[src/rtl/sgpio_rx_pkg.sv]
// sgpio_rx_pkg -- shared status-CPLD constants and SGPIO receiver state encoding.
// Revision 1.0
`default_nettype none
`timescale 1ns/1ps

package sgpio_rx_pkg;

  localparam int FRAME_BITS_DEF  = 36;
  localparam int TIMEOUT_CYC_DEF = 25000;

  typedef enum logic [1:0] {
    ST_IDLE  = 2'd0,
    ST_SHIFT = 2'd1,
    ST_DONE  = 2'd2
  } state_t;

endpackage

`default_nettype wire

[src/rtl/sgpio_sync.sv]
// sgpio_sync -- 2-flop synchroniser with an aligned output stage and optional rising-edge pulse on the MSB.
// Revision 1.0
`default_nettype none
`timescale 1ns/1ps

module sgpio_sync #(
  parameter int WIDTH = 3,
  parameter bit EDGE  = 1'b1
) (
  input  logic             clk,
  input  logic             rst_n,
  input  logic [WIDTH-1:0] d,
  output logic [WIDTH-1:0] q,
  output logic             rise
);

  logic [WIDTH-1:0] meta;
  logic [WIDTH-1:0] sync;
  logic [WIDTH-1:0] q_r;

  // The third stage keeps every bit aligned with the registered edge pulse.
  always_ff @(posedge clk) begin
    if (!rst_n) begin
      meta <= '0;
      sync <= '0;
      q_r  <= '0;
    end else begin
      meta <= d;
      sync <= meta;
      q_r  <= sync;
    end
  end

  assign q = q_r;

  generate
    if (EDGE) begin : g_edge
      logic rise_r;
      always_ff @(posedge clk) begin
        if (!rst_n) begin
          rise_r <= 1'b0;
        end else begin
          rise_r <= sync[WIDTH-1] & ~q_r[WIDTH-1];
        end
      end
      assign rise = rise_r;
    end else begin : g_no_edge
      assign rise = 1'b0;
    end
  endgenerate

endmodule

`default_nettype wire

[src/rtl/sgpio_rx.sv]
// sgpio_rx -- SGPIO frame receiver: deserialises LD-marked frames into ACT_LED with done/error pulses and link timeout.
// Revision 1.0
`default_nettype none
`timescale 1ns/1ps

module sgpio_rx
  import sgpio_rx_pkg::*;
#(
  parameter int FRAME_BITS  = FRAME_BITS_DEF,
  parameter int TIMEOUT_CYC = TIMEOUT_CYC_DEF
) (
  input  logic                  SYSCLK,
  input  logic                  RESET_N,
  input  logic                  SGPIO_CK,
  input  logic                  SGPIO_LD,
  input  logic                  SGPIO_DATA,
  output logic [FRAME_BITS-1:0] ACT_LED,
  output logic                  FRAME_DONE,
  output logic                  FRAME_ERR,
  output logic                  LINK_OK
);

  localparam int              CW       = $clog2(FRAME_BITS + 1);
  localparam int              TW       = $clog2(TIMEOUT_CYC);
  localparam logic [CW-1:0]   LAST_IDX = CW'(FRAME_BITS - 1);
  localparam logic [TW-1:0]   TO_MAX   = TW'(TIMEOUT_CYC - 1);

  logic ck_lvl, ld, data, ck_edge, ck_rise;

  sgpio_sync #(.WIDTH(3), .EDGE(1'b1)) u_sync (
    .clk   (SYSCLK),
    .rst_n (RESET_N),
    .d     ({SGPIO_CK, SGPIO_LD, SGPIO_DATA}),
    .q     ({ck_lvl, ld, data}),
    .rise  (ck_edge)
  );

  assign ck_rise = ck_edge & ck_lvl;

  state_t                state, state_n;
  logic [FRAME_BITS-1:0] shreg, shreg_n, led_n;
  logic [CW-1:0]         bit_cnt, bit_cnt_n;
  logic [TW-1:0]         tcnt, tcnt_n;
  logic                  ovr, ovr_n, done_n, err_n, link_n;

  always_ff @(posedge SYSCLK) begin
    if (!RESET_N) begin
      state      <= ST_IDLE;
      shreg      <= '0;
      bit_cnt    <= '0;
      tcnt       <= '0;
      ovr        <= 1'b0;
      ACT_LED    <= '0;
      FRAME_DONE <= 1'b0;
      FRAME_ERR  <= 1'b0;
      LINK_OK    <= 1'b0;
    end else begin
      state      <= state_n;
      shreg      <= shreg_n;
      bit_cnt    <= bit_cnt_n;
      tcnt       <= tcnt_n;
      ovr        <= ovr_n;
      ACT_LED    <= led_n;
      FRAME_DONE <= done_n;
      FRAME_ERR  <= err_n;
      LINK_OK    <= link_n;
    end
  end

  always_comb begin
    state_n   = state;
    shreg_n   = shreg;
    bit_cnt_n = bit_cnt;
    ovr_n     = ovr;
    led_n     = ACT_LED;
    link_n    = LINK_OK;
    done_n    = 1'b0;
    err_n     = 1'b0;
    tcnt_n    = (tcnt == TO_MAX) ? tcnt : tcnt + TW'(1);

    if (ck_rise) begin
      tcnt_n = '0;
      if (ld) begin
        // A new marker always restarts capture; an unfinished frame is a short frame.
        if (state == ST_SHIFT) begin
          err_n = 1'b1;
        end
        shreg_n    = '0;
        shreg_n[0] = data;
        bit_cnt_n  = CW'(1);
        ovr_n      = 1'b0;
        state_n    = ST_SHIFT;
        if (FRAME_BITS == 1) begin
          led_n   = shreg_n;
          done_n  = 1'b1;
          link_n  = 1'b1;
          state_n = ST_DONE;
        end
      end else begin
        case (state)
          ST_SHIFT: begin
            shreg_n[bit_cnt] = data;
            bit_cnt_n        = bit_cnt + CW'(1);
            if (bit_cnt == LAST_IDX) begin
              led_n   = shreg_n;
              done_n  = 1'b1;
              link_n  = 1'b1;
              state_n = ST_DONE;
            end
          end
          ST_DONE: begin
            if (!ovr) begin
              err_n = 1'b1;
              ovr_n = 1'b1;
            end
          end
          default: ;
        endcase
      end
    end else if (tcnt == TO_MAX) begin
      led_n     = '0;
      link_n    = 1'b0;
      state_n   = ST_IDLE;
      bit_cnt_n = '0;
      ovr_n     = 1'b0;
    end
  end

endmodule

`default_nettype wire
[config.mk]
export PLATFORM = ihp-sg13g2
export DESIGN_NAME = sgpio_rx
export DESIGN_NICKNAME = d
export VERILOG_FILES = /design/src/rtl/sgpio_rx_pkg.sv /design/src/rtl/sgpio_sync.sv /design/src/rtl/sgpio_rx.sv
export SDC_FILE = /design/constraint.sdc
export NUM_CORES = 1
export LEC_CHECK = 0
export BUFFER_PORTS_ARGS = -buffer_cell sg13g2_buf_1
export CAP_MARGIN = 20
export CORE_UTILIZATION = 50
export DETAILED_ROUTE_END_ITERATION = 7
export PLACE_DENSITY = 0.75
export SKIP_LAST_GASP = 1
export SLEW_MARGIN = 30
export SYNTH_ARGS = -nofsm -noshare
export SYNTH_HDL_FRONTEND = slang
export SYNTH_SLANG_ARGS = --single-unit
[constraint.sdc]
create_clock -name SYSCLK -period 3.4 [get_ports SYSCLK]
set_input_delay 0.85 -clock SYSCLK [delete_from_list [all_inputs] [get_ports SYSCLK]]
set_output_delay 0.85 -clock SYSCLK [all_outputs]
set_load 0.01 [all_outputs]
# Word-level counts from Yosys, hierarchy flattened
# Cells that the tools add are included.
dict set report word_totals {
  register_bits 109
  latchBits 0
  ramBits 0
  mem_bits_ro 0
  in_bits 5
  word_cells 76
  mem_count 0
}
dict set report op_classes {
  add_sub_neg 2
  n_mul 0
  div 0
  magnitude_cmp 2
  n_eq_ne 10
  shifts 0
  mux 32
  bitwise_logic 6
  n_reduce_logical 11
}
# cell count
set op_table {}
lappend op_table {{$mux W36} 7}
lappend op_table {{$bwmux W36} 1}
lappend op_table {{$mux W6} 4}
lappend op_table {{$add A15 B1 Y15 const B} 1}
lappend op_table {{$eq A15 B15 Y1 const B} 1}
lappend op_table {{$mux W1} 14}
lappend op_table {{$mux W2} 5}
lappend op_table {{$ne A3 B1 Y1 const B} 3}
lappend op_table {{$reduce_and A2 Y1} 4}
lappend op_table {{$lt A6 B7 Y1 const B} 1}
lappend op_table {{$add A6 B1 Y6 const B} 1}
lappend op_table {{$demux W1 S6} 1}
lappend op_table {{$eq A6 B6 Y1 const B} 1}
lappend op_table {{$ge A6 B1 Y1 const B} 1}
lappend op_table {{$ne A2 B1 Y1 const B} 2}
lappend op_table {{$not A1 Y1} 4}
lappend op_table {{$reduce_and A4 Y1} 1}
lappend op_table {{$reduce_bool A2 Y1} 2}
lappend op_table {{$reduce_or A4 Y1} 1}
lappend op_table {{$reduce_and A3 Y1} 1}
lappend op_table {{$and A1 B1 Y1} 2}
lappend op_table {{$eq A2 B1 Y1 const B} 1}
lappend op_table {{$eq A2 B2 Y1 const B} 1}
lappend op_table {{$ne A2 B2 Y1 const B} 1}
lappend op_table {{other kinds (2)} 2}

# Depth between registers and ports, before layout
# Gate-level depths: netlist (run 1).
dict set report depth {
  depth_word 9
  ltp_mapped 8
}

# Hierarchy
# Synthesis (run 1) repeated with hierarchy kept, for this count alone.
dict set report hier_totals {
  hier_cells 591
  area_unflattened_um2 9957.0
}
# module n_inst cells_each area_per_inst_um2 seq_area_each_um2
set modules_own_cells {}
lappend modules_own_cells {sgpio_rx 1 570 9363.7 4800.9}
lappend modules_own_cells {sgpio_sync 1 21 593.3 489.9}

# Worst setup path after synthesis (run 1)
# Ideal clock, no wire load.
dict set report synth_timing {
  path_kind {input to register}
  startpoint {input port RESET_N}
  endpoint {register shreg[10]}
  arrival_ns 1.463
  setup_slack_ns 1.821
  path_stages 6
  path_buffers 2
  cell_sequence {inv_1 nor3_2 buf_2 buf_1 a22oi_1 inv_1}
}
# element line_no
set synth_lines {}
lappend synth_lines {{start: declaration} sgpio_rx.sv:13} ;# input logic RESET_N,
lappend synth_lines {{end signal: assignment} sgpio_rx.sv:59} ;# shreg <= shreg_n;
lappend synth_lines {{end: declaration} sgpio_rx.sv:41} ;# logic [FRAME_BITS-1:0] shreg, shreg_n, led_n;

# Worst setup path after layout (run 1)
dict set report layout_timing {
  startpoint {register tcnt[12]}
  endpoint {register ACT_LED[10]}
}
dict set report layout_between {
  elab_chain_cells 3
}
# element line_no
set layout_lines {}
lappend layout_lines {{start: declaration} sgpio_rx.sv:43} ;# logic [TW-1:0] tcnt, tcnt_n;
lappend layout_lines {{start signal: assignment} sgpio_rx.sv:61} ;# tcnt <= tcnt_n;
lappend layout_lines {{$eq A15 B15 Y1} sgpio_rx.sv:120} ;# end else if (tcnt == TO_MAX) begin
lappend layout_lines {{$reduce_bool A2 Y1 (no line)} n/a}
lappend layout_lines {{$reduce_and A4 Y1 (no line)} n/a}
lappend layout_lines {{end signal: assignment} sgpio_rx.sv:63} ;# ACT_LED <= led_n;
lappend layout_lines {{end: declaration} sgpio_rx.sv:17} ;# output logic [FRAME_BITS-1:0] ACT_LED,
# Every way passes these cells.
# A chain may end at the register's enable or synchronous reset.

==> results of run 1 <==
[state kept, by name, summed over array words and instances, names as in the netlist, 2 cells and up]
| register | flops |
|---|---|
| ACT_LED | 36 |
| state | 2 |
| u_sync.q | 3 |
| shreg | 35 |
| u_sync.meta | 3 |
| bit_cnt | 6 |
| u_sync.sync | 3 |
| tcnt | 15 |
[critical path, cell delays in order (launching register included)]
cell      delay (ns)
dfrbpq_1        0.21
nand2b_1        0.10
nor4_1          0.29
nand3_1         0.39
nand3_1         0.31
buf_1           0.22
buf_1           0.20
o21ai_1         0.09
[layout make-up]
cell class,instances,area [µm²],share of cell area (%)
Timing Repair Buffer,82,595,5.43
Clock inverter,4,21.8,0.199
Clock buffer,17,392,3.58
Multi-Input combinational cell,343,3490,31.8
Sequential cell,108,5290,48.3
Inverter,70,381,3.48
Tie cell,108,784,7.16
[logic make-up after synthesis]
family                 share of synthesized area (%)
AND/OR/NAND/NOR                                 18.0
buffers and inverters                           8.57
flip-flops                                      55.1
AO/OA/AOI/OAI                                   9.90
multiplexers                                    6.23
XOR/XNOR                                        2.12
other                                         0.0755
[layer usage]
metal	global-route usage, %	vias up	wire length (µm)
Metal1	-	2165	-
Metal2	19.4	1761	8370
Metal3	10.6	95	6500
Metal4	0.0299	0	609
Metal5	0	-	0
[how the worst min path moves through the flow]
stage              startpoint        endpoint
5_1_grt        u_sync.meta[0]  u_sync.sync[0]
2_1_floorplan  u_sync.sync[0]     u_sync.q[0]
3_5_place_dp   u_sync.meta[0]  u_sync.sync[0]
6_report       u_sync.meta[0]  u_sync.sync[0]
4_1_cts        u_sync.meta[0]  u_sync.sync[0]
3_3_place_gp   u_sync.meta[1]  u_sync.sync[1]
[metrics by stage]
stage	utilization, %	cell area [µm²]	worst slack (ns)
3_3_place_gp	56.0	10500	1.36
4_1_cts	58.2	11000	1.45
5_1_grt	58.2	11000	1.28
6_report	58.2	11000	1.48
2_1_floorplan	-	10400	1.82
3_5_place_dp	56.0	10500	1.30
[cells in the final DEF (no fill, tap or decap), drive strengths merged]
cell | Yosys | layout
mux2 | 33 | 33
nand2b | 14 | 14
inv | 70 | 74
a21o | 1 | 1
or3 | 5 | 5
buf | 42 | 99
nor2 | 38 | 38
nand3 | 14 | 14
dfrbpq | 108 | 108
nor3 | 21 | 21
nand2 | 57 | 57
nand3b | 6 | 6
or2 | 2 | 2
and2 | 19 | 19
o21ai | 60 | 60
a22oi | 28 | 28
tiehi | 1 | 108
xor2 | 10 | 10
a21oi | 10 | 10
nor4 | 10 | 10
nand4 | 6 | 6
xnor2 | 4 | 4
and4 | 1 | 1
and3 | 1 | 1
nor2b | 3 | 3
[power by group]
part	switching [W]	internal, W
combinational	0.0000326	0.00000799
clock	0.000289	0.000359
sequential	0.00000289	0.00172
total	0.000324	0.00209
==> qor.txt, run 1 <==
outcome -> finished with violations
failing checks -> fanout limit
largest net degree at the start of global routing -> 17
GRT Resource Usage Total -> 7.23%
Slew headroom -> 85.1%
clock skew -> 0.00933 ns
critical-path maximum fanout -> 8
Pre-antenna DRT Iters -> 5
worst slew pin tran -> 0.374 ns
Post-CTS Setup Bufs -> 0
FF-to-FF End -> ACT_LED[10]
post-layout net count -> 735
leakage -> 528 nW
CORE AREA -> 18800 µm²
diode count -> 0
Final setup viols -> 0
first-pass GRT wire length -> 25600 µm
worst hold path cell count -> 1
Num CTS Buffers -> 17
R2R Setup Slk -> 1.48 ns
CTS Hold Buffers Added -> 0
Final HPWL DP -> 11900 µm
area delta synth->final -> 14.0%
PortBufs -> 43
vias in the first global route -> 4179
dpl cells -> 711
H-tree depth -> 4
gpl congestion -> 0.480
die area -> 30100 µm²
Yosys warning total -> 1
Post-Layout Cell Count -> 732
Bufs on Longest Clock Path -> 2
Final period util -> 56.5%
# DRC -> 0
Synth area leader -> dfrbpq_1
max-fanout violation count -> 1
Final min period -> 1.92 ns
Arrival @ worst endpoint -> 2.15 ns
synthesized flop and latch total -> 108
worst setup path endpoint -> ACT_LED[10]
mapped cell area -> 9610 µm²
fmax -> 520 MHz
routed vias/inst -> 5.49
worst r2r src -> tcnt[12]
Slew Viols, Final -> 0
post-synthesis cell type count -> 31
CP required -> 3.63 ns
startpoint types -> flop
CTS Sinks -> 108
Post-Route WL -> 15500 µm
clock transition at the registers of the reported paths -> 0.04 ns
Hold Slack -> 0.263 ns
fill cell count -> 1044
most common cell in the netlist -> dfrbpq_1
worst vdd ir -> 2.56 mV
initial antenna violation count -> 0
critical path type -> reg2reg
RSZ-0062 raised after global routing -> no
row cnt -> 36
Ports -> 44
final hold vios -> 0
pwr dens -> 221 nW/µm²
total grt overflow -> 0
Antenna Nets Post-Route -> 0
Pwr Total -> 0.00242 W
share of layout cells above drive strength 1 -> 3.01%
Root Driver -> buf_4
Setup crit start -> tcnt[12]
syn_area_per_cell -> 17.0 µm²
Hold Crit Class -> reg2reg
Cells after Synth -> 564
die height -> 174 µm
TAP cells -> 0
Max-cap violations -> 0
CTS tree -> done
post-synthesis sequential area ratio -> 55.1%
largest cells by area after synthesis -> dfrbpq_1, mux2_1, o21ai_1, nand2_1, inv_1
Critical Path Sink Type -> flop
top-area cell type share of the netlist area -> 55.1%
post-CTS sizing -> 0
R2R cell count -> 7
Primary FF master, synth -> dfrbpq_1
vias -> 4021
Worst-Skew Late Latency -> 0.35 ns
Synth top cells by count -> dfrbpq_1, inv_1, o21ai_1, nand2_1, nor2_1
Die X-Extent -> 174 µm
Initial Util -> 51.1%
initial drt markers -> 201
Routed WL per cell -> 21.1 µm
Fin Setup TNS -> 0 ns
Power figures use the tool's default switching activity.
==> run 2: changes to the inputs <==
clock period = 2 ns   (was 3.4 ns; I/O delays follow)
==> qor.txt, run 2 (synthesized netlist as in run 1, its figures left out) <==
final core utilization -> 58.3% (was 58.2%)
most frequent cells in the layout -> dfrbpq_1, tiehi, buf_1 (unchanged)
die height -> 174 µm (unchanged)
startpoint types -> flop (unchanged)
Post-Layout Cell Count -> 734 (was 732)
Ports -> 44 (unchanged)
H-tree depth -> 4 (unchanged)
Max-cap violations -> 0 (unchanged)
biggest regs -> ACT_LED x36, shreg x35, tcnt x15 (unchanged)
Metal3 WL -> 6510 µm (was 6500 µm)
Bufs on Longest Clock Path -> 2 (unchanged)
fmax -> 661 MHz (was 520 MHz)
Post-Route WL -> 15500 µm (about the same)
Worst-Skew Late Latency -> 0.34 ns (was 0.35 ns)
Metal4 WL -> 298 µm (was 609 µm)
Hold Crit Class -> reg2reg (unchanged)
Slew Viols, Final -> 0 (unchanged)
Final min period -> 1.51 ns (was 1.92 ns)
share of layout cells above drive strength 1 -> 3.41% (was 3.01%)
die area -> 30100 µm² (unchanged)
Buf+Inv Stages, Crit Path -> 2 (unchanged)
Final HPWL DP -> 12200 µm (was 11900 µm)
Root Driver -> buf_4 (unchanged)
Max stage delay on crit path -> 0.28 ns (was 0.39 ns)
Biggest register -> ACT_LED (unchanged)
largest net degree at the start of global routing -> 17 (unchanged)
initial drt markers -> 220 (was 201)
clock transition at the registers of the reported paths -> 0.04 ns (about the same)
max reg flops -> 36 (unchanged)
dpl cells -> 713 (was 711)
outcome -> finished with violations (unchanged)
# DRC -> 0 (unchanged)
Initial Util -> 51.1% (unchanged)
Antenna Nets Post-Route -> 0 (unchanged)
routed vias/inst -> 5.43 (was 5.49)
final hold vios -> 0 (unchanged)
gpl congestion -> 0.469 (was 0.480)
CP max stage cell -> nor4_2 (was nand3_1)
failing checks -> fanout limit (unchanged)
CP required -> 2.22 ns (was 3.63 ns)
row cnt -> 36 (unchanged)
CTS Hold Buffers Added -> 0 (unchanged)
Post-CTS Setup Bufs -> 0 (unchanged)
leakage -> 529 nW (was 528 nW)
Num CTS Buffers -> 17 (unchanged)
CORE AREA -> 18800 µm² (unchanged)
area delta synth->final -> 14.2% (was 14.0%)
post-layout net count -> 737 (was 735)
Final setup viols -> 0 (unchanged)
final worst slack -> 0.488 ns (was 1.48 ns)
worst vdd ir -> 12.5 mV (was 2.56 mV)
CTS tree -> done (unchanged)
PortBufs -> 43 (unchanged)
max-fanout violation count -> 1 (unchanged)
critical path, cell by cell -> nand2b_1 > nor4_2 > nand3b_1 > nand3_1 > buf_2 > buf_2 > o21ai_1 (was nand2b_1 > nor4_1 > nand3_1 > nand3_1 > buf_1 > buf_1 > o21ai_1)
pwr dens -> 375 nW/µm² (was 221 nW/µm²)
clock skew -> 0.00530 ns (was 0.00933 ns)
Metal2 WL -> 8730 µm (was 8370 µm)
critical-path maximum fanout -> 8 (unchanged)
Slew headroom -> 84.0% (was 85.1%)
Pre-antenna DRT Iters -> 4 (was 5)
Fin Setup TNS -> 0 ns (unchanged)
first-pass GRT wire length -> 25600 µm (about the same)
CTS Sinks -> 108 (unchanged)
critical path type -> reg2reg (unchanged)
initial antenna violation count -> 0 (unchanged)
diode count -> 0 (unchanged)
GRT Resource Usage Total -> 7.23% (unchanged)
post-CTS sizing -> 0 (unchanged)
CP most frequent cell -> buf_2
Post-Place Worst Slack -> 0.316 ns (was 1.30 ns)
Arrival @ worst endpoint -> 1.73 ns (was 2.15 ns)
Final period util -> 75.6% (was 56.5%)
delay-heaviest family, CP -> simple AND/OR/NAND/NOR gates (unchanged)
DR top layer -> Metal5 (was Metal4)
vias in the first global route -> 4257 (was 4179)
Hold Slack -> 0.263 ns (about the same)
Critical Path Sink Type -> flop (unchanged)
worst slew pin tran -> 0.402 ns (was 0.374 ns)
Routed WL per cell -> 21.2 µm (was 21.1 µm)
RSZ-0062 raised after global routing -> no (unchanged)
TAP cells -> 0 (unchanged)
Die X-Extent -> 174 µm (unchanged)
vias -> 3984 (was 4021)
total grt overflow -> 0 (unchanged)
## run 2: cell types whose count changed in the layout (fill, tap and decap cells not counted), sizes merged
cell	before	now
buf	99	101
## run 2: worst paths after layout
check                       from           to  slack (ns)  cells after the start
setup / recovery      bit_cnt[2]  ACT_LED[28]        0.49                      7
hold / removal    u_sync.sync[0]  u_sync.q[0]        0.26                      1
setup reg to reg      bit_cnt[2]  ACT_LED[28]        0.49                      7
hold reg to reg   u_sync.sync[0]  u_sync.q[0]        0.26                      1
## run 2: where the power goes
part	total [W]	internal (W)	switching (W)
Sequential	0.00294	0.00293	0.00000536
Combinational	0.0000698	0.0000145	0.0000553
Clock	0.00110	0.000610	0.000494
## run 2: final cells by class
cell class	count	area [µm²]
fillers	1022	7840
clock buffers	17	392
repair buffers	84	615
inverters	70	381
tie cells	108	784
multi-input cells	343	3490
clock inverters	4	21.8
flip-flops and latches	108	5290
## run 2: through the flow
step                cell area, µm²  total power [W]
global route                 11000          0.00423
CTS                          11000          0.00414
global placement             10600          0.00303
finish                       11000          0.00411
detailed placement           10600          0.00303
floorplan                    10400          0.00303
## run 2: worst register-to-register path: cells and delay by family, from the launching register on
| family | cells | stage delay (ns) |
|---|---|---|
| simple gates | 4 | 0.76 |
| flops | 1 | 0.24 |
| buf+inv | 2 | 0.32 |
| compound gates | 1 | 0.08 |
## run 2: layer usage
layer	global-route usage, %	up-vias
Metal1	-	2173
Metal4	0	2
Metal2	18.8	1747
Metal5	0	-
Metal3	11.0	62
